Note: the PDK is modified. The flow below ran on ASAP7 with modified .lib files, in which the cells' delays, pin capacitances and power were randomly rescaled. The results are therefore not those of the original ASAP7. The other PDK files (.lef, .gds, wire RC) are unchanged.

--- src/rtl/exu_lsu_pkg.sv ---
// Shared encodings for the load/store unit: access sizes, FSM states and
// the default bus watchdog limit.
package exu_lsu_pkg;

  // Access size encodings (2'b11 is reserved and always treated as misaligned)
  localparam logic [1:0] LSU_SIZE_B = 2'b00;
  localparam logic [1:0] LSU_SIZE_H = 2'b01;
  localparam logic [1:0] LSU_SIZE_W = 2'b10;

  // FSM states
  localparam logic [1:0] IDLE  = 2'b00;
  localparam logic [1:0] ISSUE = 2'b01;
  localparam logic [1:0] WAIT  = 2'b10;
  localparam logic [1:0] EXC   = 2'b11;

  // Default bus response watchdog limit, in cycles
  localparam int unsigned LSU_TIMEOUT_CYCLES = 255;

endpackage

--- src/rtl/exu_lsu_align.sv ---
// Combinational alignment helper for the LSU. The store path steers the
// write data onto byte lanes, builds the byte strobes and flags misaligned
// accesses; the load path moves the addressed byte/half down to bit 0 and
// sign- or zero-extends it. One instance serves each direction.
module exu_lsu_align
  import exu_lsu_pkg::*;
(
  input  logic [31:0] st_data,
  input  logic [1:0]  addr_lo,
  input  logic [1:0]  size,
  input  logic        is_unsigned,
  input  logic [31:0] ld_data,
  output logic [31:0] st_wdata,
  output logic [3:0]  st_wstrb,
  output logic        misalign,
  output logic [31:0] ld_result
);

  logic [31:0] ld_shifted;

  // Store lane replication, strobe generation and alignment check
  always_comb begin
    misalign = (size == 2'b11) ||
               ((size == LSU_SIZE_H) && addr_lo[0]) ||
               ((size == LSU_SIZE_W) && (addr_lo != 2'b00));
    case (size)
      LSU_SIZE_B: begin
        st_wdata = {4{st_data[7:0]}};
        st_wstrb = 4'b0001 << addr_lo;
      end
      LSU_SIZE_H: begin
        st_wdata = {2{st_data[15:0]}};
        st_wstrb = 4'b0011 << addr_lo;
      end
      default: begin
        st_wdata = st_data;
        st_wstrb = 4'b1111;
      end
    endcase
  end

  // Load extraction: shift the addressed lane to bit 0, then extend
  always_comb begin
    ld_shifted = ld_data >> {addr_lo, 3'b000};
    case (size)
      LSU_SIZE_B: ld_result = is_unsigned ? {24'h0, ld_shifted[7:0]}
                                          : {{24{ld_shifted[7]}}, ld_shifted[7:0]};
      LSU_SIZE_H: ld_result = is_unsigned ? {16'h0, ld_shifted[15:0]}
                                          : {{16{ld_shifted[15]}}, ld_shifted[15:0]};
      default:    ld_result = ld_data;
    endcase
  end

endmodule

--- config.mk ---
export PLATFORM = asap7
export DESIGN_NAME = exu_lsu_align
export DESIGN_NICKNAME = d
export VERILOG_FILES = /design/src/rtl/exu_lsu_pkg.sv /design/src/rtl/exu_lsu_align.sv
export SDC_FILE = /design/constraint.sdc
export NUM_CORES = 1
export LEC_CHECK = 0
export BUFFER_PORTS_ARGS = -buffer_cell BUFx2_ASAP7_75t_R
export CORE_MARGIN = 1
export CORE_UTILIZATION = 43
export CORNER = TC
export DETAILED_ROUTE_END_ITERATION = 8
export MAX_ROUTING_LAYER = M5
export PLACE_DENSITY = 0.9
export SLEW_MARGIN = 10
export SYNTH_ARGS = -nofsm -noshare
export SYNTH_HDL_FRONTEND = slang
export SYNTH_SLANG_ARGS = --single-unit
export TC_NLDM_LIB_FILES = /design/modified/asap7sc7p5t_AO_RVT_TT_nldm_211120.lib /design/modified/asap7sc7p5t_INVBUF_RVT_TT_nldm_220122.lib /design/modified/asap7sc7p5t_OA_RVT_TT_nldm_211120.lib /design/modified/asap7sc7p5t_SIMPLE_RVT_TT_nldm_211120.lib /design/modified/asap7sc7p5t_SEQ_RVT_TT_nldm_220123.lib
--- constraint.sdc ---
# times in ps, capacitances in fF
create_clock -name vclk -period 541
set_clock_uncertainty 10 [all_clocks]
set_input_delay 108.2 -clock vclk [all_inputs]
set_output_delay 108.2 -clock vclk [all_outputs]
set_load 5 [all_outputs]
--- asap7_excerpts/config.mk ---
# From asap7/config.mk (excerpt)
# The design's config.mk overrides what is set with ?=.
export DONT_USE_CELLS          = *x1p*_ASAP7* *xp*_ASAP7*
export DONT_USE_CELLS          += SDF* ICG*
export IO_PLACER_H             ?= M4
export IO_PLACER_V             ?= M5
export PLACE_DENSITY ?= 0.60
export MIN_ROUTING_LAYER       ?= M2
export MIN_CLK_ROUTING_LAYER   ?= M4
export MAX_ROUTING_LAYER       ?= M7
--- asap7_excerpts/tech.lef ---
# From asap7/lef/asap7_tech_1x_201209.lef (excerpt)
LAYER M2
  TYPE ROUTING ;
  DIRECTION HORIZONTAL ;
  WIDTH 0.018 ;
  PITCH 0.045 0.036 ;
END M2
LAYER M3
  TYPE ROUTING ;
  DIRECTION VERTICAL ;
  PITCH 0.036 ;
  WIDTH 0.018 ;
END M3
LAYER M4
  TYPE ROUTING ;
  DIRECTION HORIZONTAL ;
  PITCH 0.048 ;
  WIDTH 0.024 ;
END M4
LAYER M5
  TYPE ROUTING ;
  DIRECTION VERTICAL ;
  PITCH 0.048 ;
  WIDTH 0.024 ;
END M5
LAYER M6
  TYPE ROUTING ;
  DIRECTION HORIZONTAL ;
  PITCH 0.064 ;
  WIDTH 0.032 ;
END M6
LAYER M7
  TYPE ROUTING ;
  DIRECTION VERTICAL ;
  PITCH 0.064 ;
  WIDTH 0.032 ;
  TYPE ROUTING ;
  DIRECTION VERTICAL ;
END M7
# From asap7/lef/asap7sc7p5t_28_R_1x_220121a.lef (excerpt)
SITE asap7sc7p5t
  CLASS CORE ;
  SIZE 0.054 BY 0.270 ;
END asap7sc7p5t
--- asap7_excerpts/setRC.tcl ---
# From asap7/setRC.tcl (excerpt)
# Resistance in kohm and capacitance in fF, per um of wire. Final timing uses extracted values instead.
set_layer_rc -layer M2 -resistance 4.62311E-02 -capacitance 1.84542E-01
set_layer_rc -layer M3 -resistance 3.63251E-02 -capacitance 1.53955E-01
set_layer_rc -layer M4 -resistance 2.03083E-02 -capacitance 1.89434E-01
set_layer_rc -layer M5 -resistance 1.93005E-02 -capacitance 1.71593E-01
set_layer_rc -layer M6 -resistance 1.18619E-02 -capacitance 1.76146E-01
set_layer_rc -layer M7 -resistance 1.25311E-02 -capacitance 1.47030E-01
set_wire_rc -signal -resistance 3.23151E-02 -capacitance 1.73323E-01
set_wire_rc -clock -resistance 5.13971E-02 -capacitance 1.44549E-01
--- asap7_excerpts/modified/cells.lib ---
/* Modified .lib (not the original ASAP7 values) */
/* Excerpt of the modified library that the flow read. Cells: for some kinds of gate, the type with
   the most total area after synthesis (run 1). Some cells of the worst setup path after layout (run
   1) are included. Delay tables are given for some arcs of that path, cut to the rows and columns
   near its slews and loads. Of an arc's conditions, only those that set its delay on the path are
   kept. Further tables are examples, with their first few index points only. Units and nominal
   conditions, the same in each file, are given once. Everything else is left out. */
/* /design/modified/asap7sc7p5t_AO_RVT_TT_nldm_211120.lib (modified) */
library (asap7sc7p5t_AO_RVT_TT_nldm_211120) {
  delay_model : table_lookup;
  capacitive_load_unit (1,ff);
  leakage_power_unit : "1pW";
  time_unit : "1ps";
  voltage_unit : "1V";
  input_threshold_pct_fall : 50;
  input_threshold_pct_rise : 50;
  nom_voltage : 0.7;
  output_threshold_pct_fall : 50;
  output_threshold_pct_rise : 50;
  slew_lower_threshold_pct_fall : 10;
  slew_lower_threshold_pct_rise : 10;
  slew_upper_threshold_pct_fall : 90;
  slew_upper_threshold_pct_rise : 90;
  lu_table_template (delay_template_7x7_x1) {
    variable_1 : input_net_transition;
    variable_2 : total_output_net_capacitance;
  }
  power_lut_template (power_template_7x7_x1) {
    variable_1 : input_transition_time;
    variable_2 : total_output_net_capacitance;
  }
  cell (AO21x1_ASAP7_75t_R) {
    area : 0.08748;
    leakage_power () {
      value : 114.053;
    }
    pin (Y) {
      direction : output;
      function : "(A1 * A2) + (B)";
      max_capacitance : 46.08;
      internal_power () {
        related_pin : "B";
        when : "(!A1 * !A2)";
        rise_power (power_template_7x7_x1) {
          index_1 ("5, 10");
          index_2 ("0.72, 1.44, 2.88");
          values ( \
            "0.0970291, 0.100921, 0.104107", \
            "0.0930355, 0.0967075, 0.100011" \
          );
        }
      }
    }
    pin (A1) {
      direction : input;
      capacitance : 0.522663;
    }
    pin (A2) {
      direction : input;
      capacitance : 0.535819;
    }
    pin (B) {
      direction : input;
      capacitance : 0.536493;
    }
  }
  cell (AO21x2_ASAP7_75t_R) {
    area : 0.10206;
    pin (Y) {
      direction : output;
      function : "(A1 * A2) + (B)";
      max_capacitance : 92.16;
      timing () {
        related_pin : "A1";
        timing_sense : positive_unate;
        timing_type : combinational;
        cell_fall (delay_template_7x7_x1) {
          index_1 ("40, 80, 160");
          index_2 ("1.44, 2.88");
          values ( \
            "34.4623, 37.8868", \
            "43.6875, 47.29", \
            "56.3478, 60.2422" \
          );
        }
      }
      timing () {
        related_pin : "B";
        timing_sense : positive_unate;
        timing_type : combinational;
        when : "(!A1 * A2)";
        cell_fall (delay_template_7x7_x1) {
          index_1 ("20, 40, 80, 160");
          index_2 ("1.44, 2.88, 5.76");
          values ( \
            "28.6056, 32.0424, 37.6822", \
            "33.44, 36.8347, 42.4339", \
            "40.524, 44.1149, 49.9553", \
            "51.1379, 55.0255, 61.177" \
          );
        }
      }
    }
    pin (A1) {
      direction : input;
      capacitance : 0.522959;
    }
    pin (A2) {
      direction : input;
      capacitance : 0.537492;
    }
    pin (B) {
      direction : input;
      capacitance : 0.538099;
    }
  }
  cell (AO32x1_ASAP7_75t_R) {
    area : 0.11664;
    pin (Y) {
      direction : output;
      function : "(A1 * A2 * A3) + (B1 * B2)";
      max_capacitance : 46.08;
      timing () {
        related_pin : "A3";
        timing_sense : positive_unate;
        timing_type : combinational;
        when : "(A1 * A2 * B1 * !B2)";
        cell_fall (delay_template_7x7_x1) {
          index_1 ("5, 10, 20");
          index_2 ("0.72, 1.44");
          values ( \
            "29.2506, 32.6324", \
            "30.6291, 33.9987", \
            "33.2418, 36.6198" \
          );
        }
      }
    }
    pin (A1) {
      direction : input;
      capacitance : 0.472255;
    }
    pin (A2) {
      direction : input;
      capacitance : 0.39186;
    }
    pin (A3) {
      direction : input;
      capacitance : 0.437407;
    }
    pin (B1) {
      direction : input;
      capacitance : 0.416468;
    }
    pin (B2) {
      direction : input;
      capacitance : 0.377065;
    }
  }
}
/* /design/modified/asap7sc7p5t_INVBUF_RVT_TT_nldm_220122.lib (modified) */
library (asap7sc7p5t_INVBUF_RVT_TT_nldm_211120) {
  lu_table_template (delay_template_7x7_x1) {
    variable_1 : input_net_transition;
    variable_2 : total_output_net_capacitance;
  }
  cell (BUFx2_ASAP7_75t_R) {
    area : 0.0729;
    leakage_power () {
      value : 141.883;
    }
    pin (Y) {
      direction : output;
      function : "A";
      max_capacitance : 92.16;
      timing () {
        related_pin : "A";
        timing_sense : positive_unate;
        timing_type : combinational;
        cell_rise (delay_template_7x7_x1) {
          index_1 ("5, 10, 20");
          index_2 ("5.76, 11.52");
          values ( \
            "18.0482, 25.9202", \
            "19.299, 27.1241", \
            "21.4439, 29.2671" \
          );
        }
        cell_fall (delay_template_7x7_x1) {
          index_1 ("10, 20");
          index_2 ("2.88, 5.76, 11.52");
          values ( \
            "15.7928, 19.3719, 25.9534", \
            "18.237, 21.7705, 28.4214" \
          );
        }
      }
    }
    pin (A) {
      direction : input;
      capacitance : 0.502222;
    }
  }
  cell (INVx1_ASAP7_75t_R) {
    area : 0.04374;
    leakage_power () {
      value : 63.4369;
    }
    pin (Y) {
      direction : output;
      function : "!A";
      max_capacitance : 46.08;
      timing () {
        related_pin : "A";
        timing_sense : negative_unate;
        timing_type : combinational;
        cell_fall (delay_template_7x7_x1) {
          index_1 ("20, 40");
          index_2 ("2.88, 5.76, 11.52");
          values ( \
            "12.5132, 18.834, 31.5513", \
            "16.7166, 23.8333, 36.4854" \
          );
        }
      }
    }
    pin (A) {
      direction : input;
      capacitance : 0.68812;
    }
  }
}
/* /design/modified/asap7sc7p5t_OA_RVT_TT_nldm_211120.lib (modified) */
library (asap7sc7p5t_OA_RVT_TT_nldm_211120) {
  lu_table_template (delay_template_7x7_x1) {
    variable_1 : input_net_transition;
    variable_2 : total_output_net_capacitance;
  }
  power_lut_template (power_template_7x7_x1) {
    variable_1 : input_transition_time;
    variable_2 : total_output_net_capacitance;
  }
  cell (OA211x2_ASAP7_75t_R) {
    area : 0.11664;
    pin (Y) {
      direction : output;
      function : "(A1 * B * C) + (A2 * B * C)";
      max_capacitance : 92.16;
      timing () {
        related_pin : "A1";
        timing_sense : positive_unate;
        timing_type : combinational;
        cell_fall (delay_template_7x7_x1) {
          index_1 ("10, 20");
          index_2 ("2.88, 5.76, 11.52");
          values ( \
            "29.1001, 34.1207, 42.606", \
            "30.9672, 36.0058, 44.4935" \
          );
        }
      }
    }
    pin (A1) {
      direction : input;
      capacitance : 0.497854;
    }
    pin (A2) {
      direction : input;
      capacitance : 0.527246;
    }
    pin (B) {
      direction : input;
      capacitance : 0.401688;
    }
    pin (C) {
      direction : input;
      capacitance : 0.412543;
    }
  }
  cell (OA22x2_ASAP7_75t_R) {
    area : 0.1458;
    leakage_power () {
      value : 253.808;
    }
    pin (Y) {
      direction : output;
      function : "(A1 * B1) + (A1 * B2) + (A2 * B1) + (A2 * B2)";
      max_capacitance : 92.16;
      internal_power () {
        related_pin : "B2";
        when : "(!A1 * A2 * !B1)";
        rise_power (power_template_7x7_x1) {
          index_1 ("5, 10");
          index_2 ("1.44, 2.88, 5.76");
          values ( \
            "0.160525, 0.168337, 0.176388", \
            "0.157306, 0.164822, 0.17301" \
          );
        }
      }
    }
    pin (A1) {
      direction : input;
      capacitance : 0.55818;
    }
    pin (A2) {
      direction : input;
      capacitance : 0.59758;
    }
    pin (B1) {
      direction : input;
      capacitance : 0.510155;
    }
    pin (B2) {
      direction : input;
      capacitance : 0.565752;
    }
  }
}
/* /design/modified/asap7sc7p5t_SIMPLE_RVT_TT_nldm_211120.lib (modified) */
library (asap7sc7p5t_SIMPLE_RVT_TT_nldm_211120) {
  lu_table_template (delay_template_7x7_x1) {
    variable_1 : input_net_transition;
    variable_2 : total_output_net_capacitance;
  }
  power_lut_template (power_template_7x7_x1) {
    variable_1 : input_transition_time;
    variable_2 : total_output_net_capacitance;
  }
  cell (AND2x2_ASAP7_75t_R) {
    area : 0.08748;
    leakage_power () {
      value : 190.228;
    }
    pin (Y) {
      direction : output;
      function : "(A * B)";
      max_capacitance : 92.16;
      timing () {
        related_pin : "A";
        timing_sense : positive_unate;
        timing_type : combinational;
        cell_rise (delay_template_7x7_x1) {
          index_1 ("5, 10");
          index_2 ("1.44, 2.88, 5.76");
          values ( \
            "17.4632, 20.6834, 26.2782", \
            "18.5518, 21.7623, 27.3786" \
          );
        }
      }
      internal_power () {
        related_pin : "B";
        rise_power (power_template_7x7_x1) {
          index_1 ("5, 10");
          index_2 ("1.44, 2.88");
          values ( \
            "0.196109, 0.204987", \
            "0.192321, 0.201102" \
          );
        }
      }
    }
    pin (A) {
      direction : input;
      capacitance : 0.604158;
    }
    pin (B) {
      direction : input;
      capacitance : 0.657902;
    }
  }
  cell (NAND2x1_ASAP7_75t_R) {
    area : 0.08748;
    leakage_power () {
      value : 96.7096;
    }
    pin (Y) {
      direction : output;
      function : "(!A) + (!B)";
      max_capacitance : 46.08;
      timing () {
        related_pin : "A";
        timing_sense : negative_unate;
        timing_type : combinational;
        cell_rise (delay_template_7x7_x1) {
          index_1 ("5, 10");
          index_2 ("0.72, 1.44, 2.88");
          values ( \
            "9.96202, 12.8076, 18.3579", \
            "11.6088, 14.5478, 20.0796" \
          );
        }
      }
    }
    pin (A) {
      direction : input;
      capacitance : 1.0892;
    }
    pin (B) {
      direction : input;
      capacitance : 1.08936;
    }
  }
  cell (NOR2x1_ASAP7_75t_R) {
    area : 0.08748;
    leakage_power () {
      value : 116.529;
    }
    pin (Y) {
      direction : output;
      function : "(!A * !B)";
      max_capacitance : 46.08;
      timing () {
        related_pin : "A";
        timing_sense : negative_unate;
        timing_type : combinational;
        cell_rise (delay_template_7x7_x1) {
          index_1 ("5, 10, 20");
          index_2 ("0.72, 1.44, 2.88");
          values ( \
            "5.50771, 7.17269, 10.4527", \
            "6.40001, 8.07812, 11.3752", \
            "7.81672, 9.68403, 12.9988" \
          );
        }
      }
    }
    pin (A) {
      direction : input;
      capacitance : 1.45197;
    }
    pin (B) {
      direction : input;
      capacitance : 1.47491;
    }
  }
  cell (OR2x2_ASAP7_75t_R) {
    area : 0.08748;
    leakage_power () {
      value : 220.773;
    }
    pin (Y) {
      direction : output;
      function : "(A) + (B)";
      max_capacitance : 92.16;
      timing () {
        related_pin : "A";
        timing_sense : positive_unate;
        timing_type : combinational;
        cell_rise (delay_template_7x7_x1) {
          index_1 ("5, 10");
          index_2 ("1.44, 2.88");
          values ( \
            "17.7556, 20.9932", \
            "19.4486, 22.7015" \
          );
        }
      }
    }
    pin (A) {
      direction : input;
      capacitance : 0.526986;
    }
    pin (B) {
      direction : input;
      capacitance : 0.541595;
    }
  }
}
The following results are with the modified .lib, not the original.
# Use of the excerpt's cells after synthesis (run 1)
# synth_cell_usage
cell,n,area_um2
AO21x1,59,5.161
AND2x2,35,3.062
OA22x2,15,2.187
BUFx2,23,1.677
AO21x2,11,1.123
INVx1,6,0.262
NOR2x1,3,0.262
OA211x2,2,0.233
AO32x1,1,0.117
NAND2x1,1,0.087
OR2x2,1,0.087
types not in the excerpt (7),30,3.835
total,187,18.094

# Worst setup path after layout (run 1), arc by arc
# Extracted parasitics: loads include the wires, and delays are computed at the effective capacitance, not at the whole load.
# layout_launch
path_type,input port to output port
input_arrival_ps,108.2
# layout_path_arcs
cell,pins,edges,wire_delay_in_ps,input_transition_ps,load_cap_fF,arc_delay_ps
BUFx2,A -> Y,rise -> rise,0.1,0.2,10.89,23.1
INVx1,A -> Y,rise -> fall,1.5,37.3,8.16,27.8
AO21x2,A1 -> Y,fall -> fall,0.7,43.2,2.63,37.9
AO32x1,A3 -> Y,fall -> fall,0.1,15.8,1.30,34.8
OA211x2,A1 -> Y,fall -> fall,0.1,16.0,11.37,42.4
AO21x2,B -> Y,fall -> fall,2.6,41.2,0.59,31.6
BUFx2,A -> Y,fall -> fall,0.0,10.0,5.34,18.5
# layout_path_end
t_arrival_ps,330.0
required_time_ps,422.8
setup_slack_ps,92.8

The following results are with the modified .lib, not the original.
==> results of run 1 <==
==> layout make-up <==
type	count	area (sq um)
multi-input cells	156	15.86
fillers	223	12.20
repair buffers	140	10.24
well taps	46	1.341
inverters	6	0.2624
==> logic make-up (layout without fill, tap and decap cells) <==
family	Yosys count	in the layout	share of synthesized area, %
compound gates	115	115	67.85
simple gates	41	41	19.82
buf+inv	31	146	12.33
==> metrics by stage <==
step / hold slack (ps) / cell area [sq um] / instances / total power, mW / setup WS (ps)
floorplan: 222.1 / 18.09 / 187 / 0.05770 / 158.4
global placement: 235.4 / 27.70 / 348 / 0.08061 / 99.02
detailed placement: 235.6 / 27.70 / 348 / 0.08133 / 94.83
CTS: 235.6 / 27.70 / 348 / 0.08146 / 94.43
global route: 236.2 / 27.70 / 348 / 0.08394 / 87.10
finish: 235.6 / 27.70 / 348 / 0.08134 / 92.81
==> cell usage in the layout, fill, tap and decap left out, types with 2 or more instances in the layout <==
cell and instances:
AO222x2_ASAP7_75t_R 7, INVx1_ASAP7_75t_R 6, AO21x2_ASAP7_75t_R 11, AND2x2_ASAP7_75t_R 35, OA211x2_ASAP7_75t_R 2, BUFx2_ASAP7_75t_R 138
AO21x1_ASAP7_75t_R 59, OA22x2_ASAP7_75t_R 15, OA21x2_ASAP7_75t_R 17, BUFx3_ASAP7_75t_R 2, NOR2x1_ASAP7_75t_R 3
==> worst min path at each step <==
stage | startpoint | slack, ps | to
3_5_place_dp | st_data[7] | 236 | st_wdata[7]
6_report | st_data[1] | 236 | st_wdata[1]
5_1_grt | st_data[1] | 236 | st_wdata[1]
4_1_cts | st_data[1] | 236 | st_wdata[1]
3_3_place_gp | st_data[1] | 235 | st_wdata[1]
2_1_floorplan | st_data[0] | 222 | st_wdata[0]
==> routing by layer <==
metal	wire (um)	vias up	share of wire, %	global-route usage (%)
M7	0	-	0	-
M6	0	0	0	-
M5	60	0	9.1	4.125
M4	115	62	17	4.169
M3	277	245	42	20.40
M2	207	1118	31	22.13
M1	-	919	-	-
==> power by group through the flow <==
stage	logic, mW	registers [mW]	clock network (mW)
global placement	0.0806	0	0
CTS	0.0815	0	0
floorplan	0.0577	0	0
global route	0.0839	0	0
detailed placement	0.0813	0	0
finish	0.0813	0	0
==> impl_metrics.prom, run 1 <==
# TYPE chip_impl_metric gauge
chip_impl_metric{name="yosys.area.top_type_share",unit="%"} 28.53
chip_impl_info{name="outcome",value="completed"} 1
chip_impl_metric{name="core_area",unit="sq um"} 39.91
chip_impl_metric{name="switching_share",unit="%"} 55.56
chip_impl_metric{name="die-width",unit="um"} 8.486
chip_impl_metric{name="hold-path-cell-count",unit=""} 2
chip_impl_metric{name="seq_area_frac_synth",unit="%"} 0
chip_impl_metric{name="portion_of_total_power_attributed_to_combinational_logic",unit="%"} 100.0
chip_impl_metric{name="worstPathRequired",unit="ps"} 423
chip_impl_metric{name="antennaDiodeCount",unit=""} 0
chip_impl_metric{name="avgRoutedWirePerCell",unit="um"} 1.897
chip_impl_metric{name="detailedRoute.firstIterationViolations",unit=""} 55
chip_impl_metric{name="via_per_inst",unit=""} 6.736
chip_impl_metric{name="crit_fanout",unit=""} 16
chip_impl_metric{name="report.final.slew_viol_count",unit=""} 0
chip_impl_metric{name="worstPathBufferInverterCount",unit=""} 3
chip_impl_metric{name="die_area",unit="sq um"} 72.01
chip_impl_metric{name="cp.depth",unit=""} 7
chip_impl_info{name="hold_class",value="in2out"} 1
chip_impl_metric{name="place.gp.congestion",unit=""} 0.6158
chip_impl_metric{name="n_clock_buffer",unit=""} 0
chip_impl_metric{name="power_report.internal_total",unit="mW"} 0.03612
chip_impl_metric{name="cpPeakStageDelay",unit="ps"} 42
chip_impl_metric{name="post_synth_instance_area",unit="sq um"} 18.09
chip_impl_metric{name="synth.yosys.warnings",unit=""} 1
chip_impl_metric{name="seqCellArea",unit="sq um"} 0
chip_impl_metric{name="remaining_number_of_nets_flagged_by_the_antenna_check_after_routing",unit=""} 0
chip_impl_metric{name="postCtsResizedCells",unit=""} 0
chip_impl_metric{name="time_the_final_worst_path_needs_with_i_o_delays_and_setup",unit="ps"} 448.2
chip_impl_metric{name="vdd.ir_drop.worst",unit="uV"} 918.3
chip_impl_metric{name="final_min_period_over_clock_period",unit="%"} 82.84
chip_impl_metric{name="via_count_of_the_first_global_routing_pass",unit=""} 2214
chip_impl_metric{name="max_freq",unit="GHz"} 2.231
chip_impl_info{name="critPathKind",value="in2out"} 1
chip_impl_metric{name="synth_fp_nets",unit=""} 256
chip_impl_metric{name="worst_slew_pin_slew",unit="ps"} 86.08
chip_impl_info{name="worst_setup_path_start_kind",value="input pin"} 1
chip_impl_metric{name="layout-area-overhead-vs-synth",unit="%"} 53.10
chip_impl_metric{name="io_buffer_count",unit=""} 138
chip_impl_metric{name="p_switching",unit="mW"} 0.04519
chip_impl_info{name="crit_path_start",value="addr_lo[1]"} 1
chip_impl_metric{name="grt_use_total",unit="%"} 13.59
chip_impl_metric{name="finalCoreUtilization",unit="%"} 69.42
chip_impl_info{name="crit_path_end",value="ld_result[21]"} 1
chip_impl_info{name="path_cells",value="BUFx2 > INVx1 > AO21x2 > AO32x1 > OA211x2 > AO21x2 > BUFx2"} 1
chip_impl_metric{name="power_frac_seq",unit="%"} 0
chip_impl_metric{name="layout.sequential_cells",unit=""} 0
chip_impl_metric{name="via_count",unit=""} 2344
chip_impl_metric{name="syn_inst",unit=""} 187
chip_impl_metric{name="maxCapViolations",unit=""} 0
chip_impl_metric{name="die_h",unit="um"} 8.486
chip_impl_info{name="cp-end-kind",value="output pin"} 1
chip_impl_metric{name="worst-endpoint-arrival",unit="ps"} 330
chip_impl_info{name="synth_top_cells_by_area",value="AO21x1_ASAP7_75t_R 29%, AND2x2_ASAP7_75t_R 17%, OA22x2_ASAP7_75t_R 12%, OA21x2_ASAP7_75t_R 9.6%, BUFx2_ASAP7_75t_R 9.3%"} 1
chip_impl_info{name="synth_largest_area_cell",value="AO21x1_ASAP7_75t_R"} 1
chip_impl_metric{name="slew_headroom",unit="%"} 73.10
chip_impl_metric{name="hpwl",unit="um"} 546
chip_impl_metric{name="leakage",unit="nW"} 25.24
chip_impl_info{name="timing.critical_path.slowest_stage_cell",value="OA211x2_ASAP7_75t_R"} 1
chip_impl_info{name="top_count_cell_post_synth",value="AO21x1_ASAP7_75t_R"} 1
chip_impl_metric{name="drive_gt1_share",unit="%"} 75.83
chip_impl_metric{name="power-per-cell-area",unit="nW/um^2"} 2936
chip_impl_metric{name="clock_power_share",unit="%"} 0
chip_impl_info{name="rsz0062_at_grt",value="no"} 1
chip_impl_metric{name="wirelength",unit="um"} 660
chip_impl_info{name="crit_family",value="compound AO/OA/AOI/OAI gates"} 1
chip_impl_metric{name="detail_route.drc_violations",unit=""} 0
chip_impl_metric{name="post_cts_setup_inserts",unit=""} 0
chip_impl_metric{name="post_synth_num_cell_types",unit=""} 18
chip_impl_metric{name="cts_hold_buf",unit=""} 0
chip_impl_metric{name="grt_pass1_wl",unit="um"} 984
chip_impl_metric{name="totalNegativeSetupSlack",unit="ps"} 0
chip_impl_metric{name="fp-row-count",unit=""} 23
chip_impl_metric{name="syn_area_per_cell",unit="sq um"} 0.09676
chip_impl_metric{name="grt_max_degree",unit=""} 36
chip_impl_metric{name="final_hold_viol_count",unit=""} 0
chip_impl_metric{name="fin_nets",unit=""} 373
chip_impl_metric{name="globalRoute.totalOverflow",unit=""} 0
chip_impl_metric{name="design.portCount",unit=""} 138
chip_impl_metric{name="initial_core_util",unit="%"} 45.34
chip_impl_info{name="synth.cells.most_frequent",value="59 x AO21x1_ASAP7_75t_R, 35 x AND2x2_ASAP7_75t_R, 23 x BUFx2_ASAP7_75t_R, 17 x OA21x2_ASAP7_75t_R, 15 x OA22x2_ASAP7_75t_R"} 1
chip_impl_metric{name="first_pass_iters",unit=""} 3
chip_impl_metric{name="finalSetupViolCount",unit=""} 0
Note: power is estimated with default switching activity, not from simulation.
==> run 2, diff against run 1 <==
--- a/config.mk
+++ b/config.mk
@@ -7,11 +7,11 @@
 export LEC_CHECK = 0
 export BUFFER_PORTS_ARGS = -buffer_cell BUFx2_ASAP7_75t_R
 export CORE_MARGIN = 1
-export CORE_UTILIZATION = 43
+export CORE_UTILIZATION = 40
 export CORNER = TC
 export DETAILED_ROUTE_END_ITERATION = 8
 export MAX_ROUTING_LAYER = M5
-export PLACE_DENSITY = 0.9
+export PLACE_DENSITY = 0.85
 export SLEW_MARGIN = 10
 export SYNTH_ARGS = -nofsm -noshare
 export SYNTH_HDL_FRONTEND = slang
==> constraint.sdc (replaced) <==
# times in ps, capacitances in fF
create_clock -name vclk -period 420
set_clock_uncertainty 10 [all_clocks]
set_input_delay 84 -clock vclk [all_inputs]
set_output_delay 84 -clock vclk [all_outputs]
set_load 5 [all_outputs]
The following results are with the modified .lib, not the original.
==> run 2 against run 1 <==
Routed wire length decreased by 2.0%. Worst setup slack got worse by 51 ps. Global-route usage decreased by 1.0 points. Largest power group unchanged. Cell area increased by 1.5%. Critical path type unchanged.
==> impl_metrics.prom, run 2 (same netlist as run 1, synthesis figures left out) <==
# TYPE chip_impl_metric gauge
chip_impl_metric{name="design.portCount",unit=""} 138
chip_impl_metric{name="worst_slew_pin_slew",unit="ps"} 56.96
chip_impl_metric{name="seqCellArea",unit="sq um"} 0
chip_impl_metric{name="grt_max_degree",unit=""} 27
chip_impl_info{name="holdCritStartpoint",value="st_data[5]"} 1
chip_impl_info{name="worst_setup_path_start_kind",value="input pin"} 1
chip_impl_metric{name="design_area",unit="sq um"} 28.11
chip_impl_metric{name="layout.sequential_cells",unit=""} 0
chip_impl_metric{name="detail_route.drc_violations",unit=""} 0
chip_impl_metric{name="time_the_final_worst_path_needs_with_i_o_delays_and_setup",unit="ps"} 377.9
chip_impl_metric{name="detailedRoute.firstIterationViolations",unit=""} 70
chip_impl_info{name="critPathKind",value="in2out"} 1
chip_impl_metric{name="max_freq",unit="GHz"} 2.646
chip_impl_metric{name="drive_gt1_share",unit="%"} 76.14
chip_impl_metric{name="vdd.ir_drop.worst",unit="uV"} 556.9
chip_impl_metric{name="die_area",unit="sq um"} 76.13
chip_impl_metric{name="crit_fanout",unit=""} 16
chip_impl_metric{name="post_cts_setup_inserts",unit=""} 0
chip_impl_metric{name="grt_pass1_wl",unit="um"} 996
chip_impl_metric{name="maxCapViolations",unit=""} 0
chip_impl_info{name="cp-end-kind",value="output pin"} 1
chip_impl_metric{name="final_hold_viol_count",unit=""} 0
chip_impl_metric{name="n_clock_buffer",unit=""} 0
chip_impl_metric{name="fin_nets",unit=""} 377
chip_impl_info{name="rsz0062_at_grt",value="no"} 1
chip_impl_metric{name="via_count",unit=""} 2323
chip_impl_metric{name="die_h",unit="um"} 8.725
chip_impl_info{name="outcome",value="completed"} 1
chip_impl_info{name="final_common_cell",value="BUFx2_ASAP7_75t_R"} 1
chip_impl_metric{name="globalRoute.totalOverflow",unit=""} 0
chip_impl_metric{name="die-width",unit="um"} 8.725
chip_impl_metric{name="grt_use_total",unit="%"} 12.58
chip_impl_metric{name="detailed_place.area",unit="sq um"} 28.11
chip_impl_metric{name="via_per_inst",unit=""} 6.562
chip_impl_info{name="crit_path_start",value="addr_lo[1]"} 1
chip_impl_metric{name="via_count_of_the_first_global_routing_pass",unit=""} 2237
chip_impl_metric{name="worst-endpoint-arrival",unit="ps"} 284
chip_impl_metric{name="layout-area-overhead-vs-synth",unit="%"} 55.36
chip_impl_metric{name="cts_hold_buf",unit=""} 0
chip_impl_metric{name="postCtsResizedCells",unit=""} 0
chip_impl_metric{name="hpwl",unit="um"} 549.4
chip_impl_metric{name="totalNegativeSetupSlack",unit="ps"} 0
chip_impl_metric{name="io_buffer_count",unit=""} 138
chip_impl_info{name="hold_class",value="in2out"} 1
chip_impl_metric{name="wirelength",unit="um"} 647
chip_impl_metric{name="finalSetupViolCount",unit=""} 0
chip_impl_metric{name="place.gp.congestion",unit=""} 0.6221
chip_impl_metric{name="leakage",unit="nW"} 25.66
chip_impl_metric{name="worstPathRequired",unit="ps"} 326
chip_impl_metric{name="power-per-cell-area",unit="nW/um^2"} 3752
chip_impl_metric{name="first_pass_iters",unit=""} 4
chip_impl_metric{name="avgRoutedWirePerCell",unit="um"} 1.828
chip_impl_metric{name="final_min_period_over_clock_period",unit="%"} 89.97
chip_impl_metric{name="initial_core_util",unit="%"} 41.70
chip_impl_info{name="mostFrequentLayoutCells",value="138 x BUFx2_ASAP7_75t_R, 59 x AO21x1_ASAP7_75t_R, 35 x AND2x2_ASAP7_75t_R"} 1
chip_impl_metric{name="fp-row-count",unit=""} 24
chip_impl_metric{name="slew_headroom",unit="%"} 82.20
chip_impl_metric{name="remaining_number_of_nets_flagged_by_the_antenna_check_after_routing",unit=""} 0
chip_impl_metric{name="core_area",unit="sq um"} 43.39
chip_impl_metric{name="antennaDiodeCount",unit=""} 0
chip_impl_metric{name="report.final.slew_viol_count",unit=""} 0
==> run 2: cell types whose count changed in the layout (fill, tap and decap cells not counted), sizes merged <==
cell / delta
BUF: +4
==> run 2: metrics by stage <==
step / hold WS [ps] / power, mW / instances / setup WS (ps) / util [%]
after floorplan: 173.7 / 0.07432 / 187 / 85.84 / -
after global placement: 187.2 / 0.1049 / 354 / 46.18 / 64.78
after detailed placement: 187.2 / 0.1055 / 354 / 42.99 / 64.78
after CTS: 187.3 / 0.1058 / 354 / 43.00 / 64.78
after global routing: 188.0 / 0.1089 / 354 / 38.53 / 64.78
final: 187.2 / 0.1055 / 354 / 42.14 / 64.78
==> run 2: final cells by class <==
class              count  area, sq um
well taps             48        1.400
multi-input cells    156        15.86
fillers              243        15.28
inverters              6       0.2624
repair buffers       144        10.59
==> run 2: worst max-delay path, cell delays in order <==
cell and delay, ps:
BUFx2_ASAP7_75t_R 12, BUFx3_ASAP7_75t_R 18, AND2x2_ASAP7_75t_R 22, AO211x2_ASAP7_75t_R 25, OA211x2_ASAP7_75t_R 28, OA211x2_ASAP7_75t_R 40, AO21x2_ASAP7_75t_R 32, BUFx2_ASAP7_75t_R 18
==> run 2: layer usage <==
layer	part of all wire, %	global-route usage [%]	wire (um)	vias to the layer above
M4	13	3.271	83	74
M6	0	-	0	0
M5	8.8	4.714	57	0
M1	-	-	-	927
M7	0	-	0	-
M2	36	20.71	231	1106
M3	43	18.49	275	216
==> run 2: final timing paths <==
kind,depth (start not counted),to,slack [ps]
max,8,ld_result[26],42
min,2,st_wdata[5],187
==> run 2: report_power, final <==
part           internal [mW]  switching (mW)
clock                      0               0
sequential                 0               0
combinational         0.0472          0.0582
total                 0.0472          0.0582
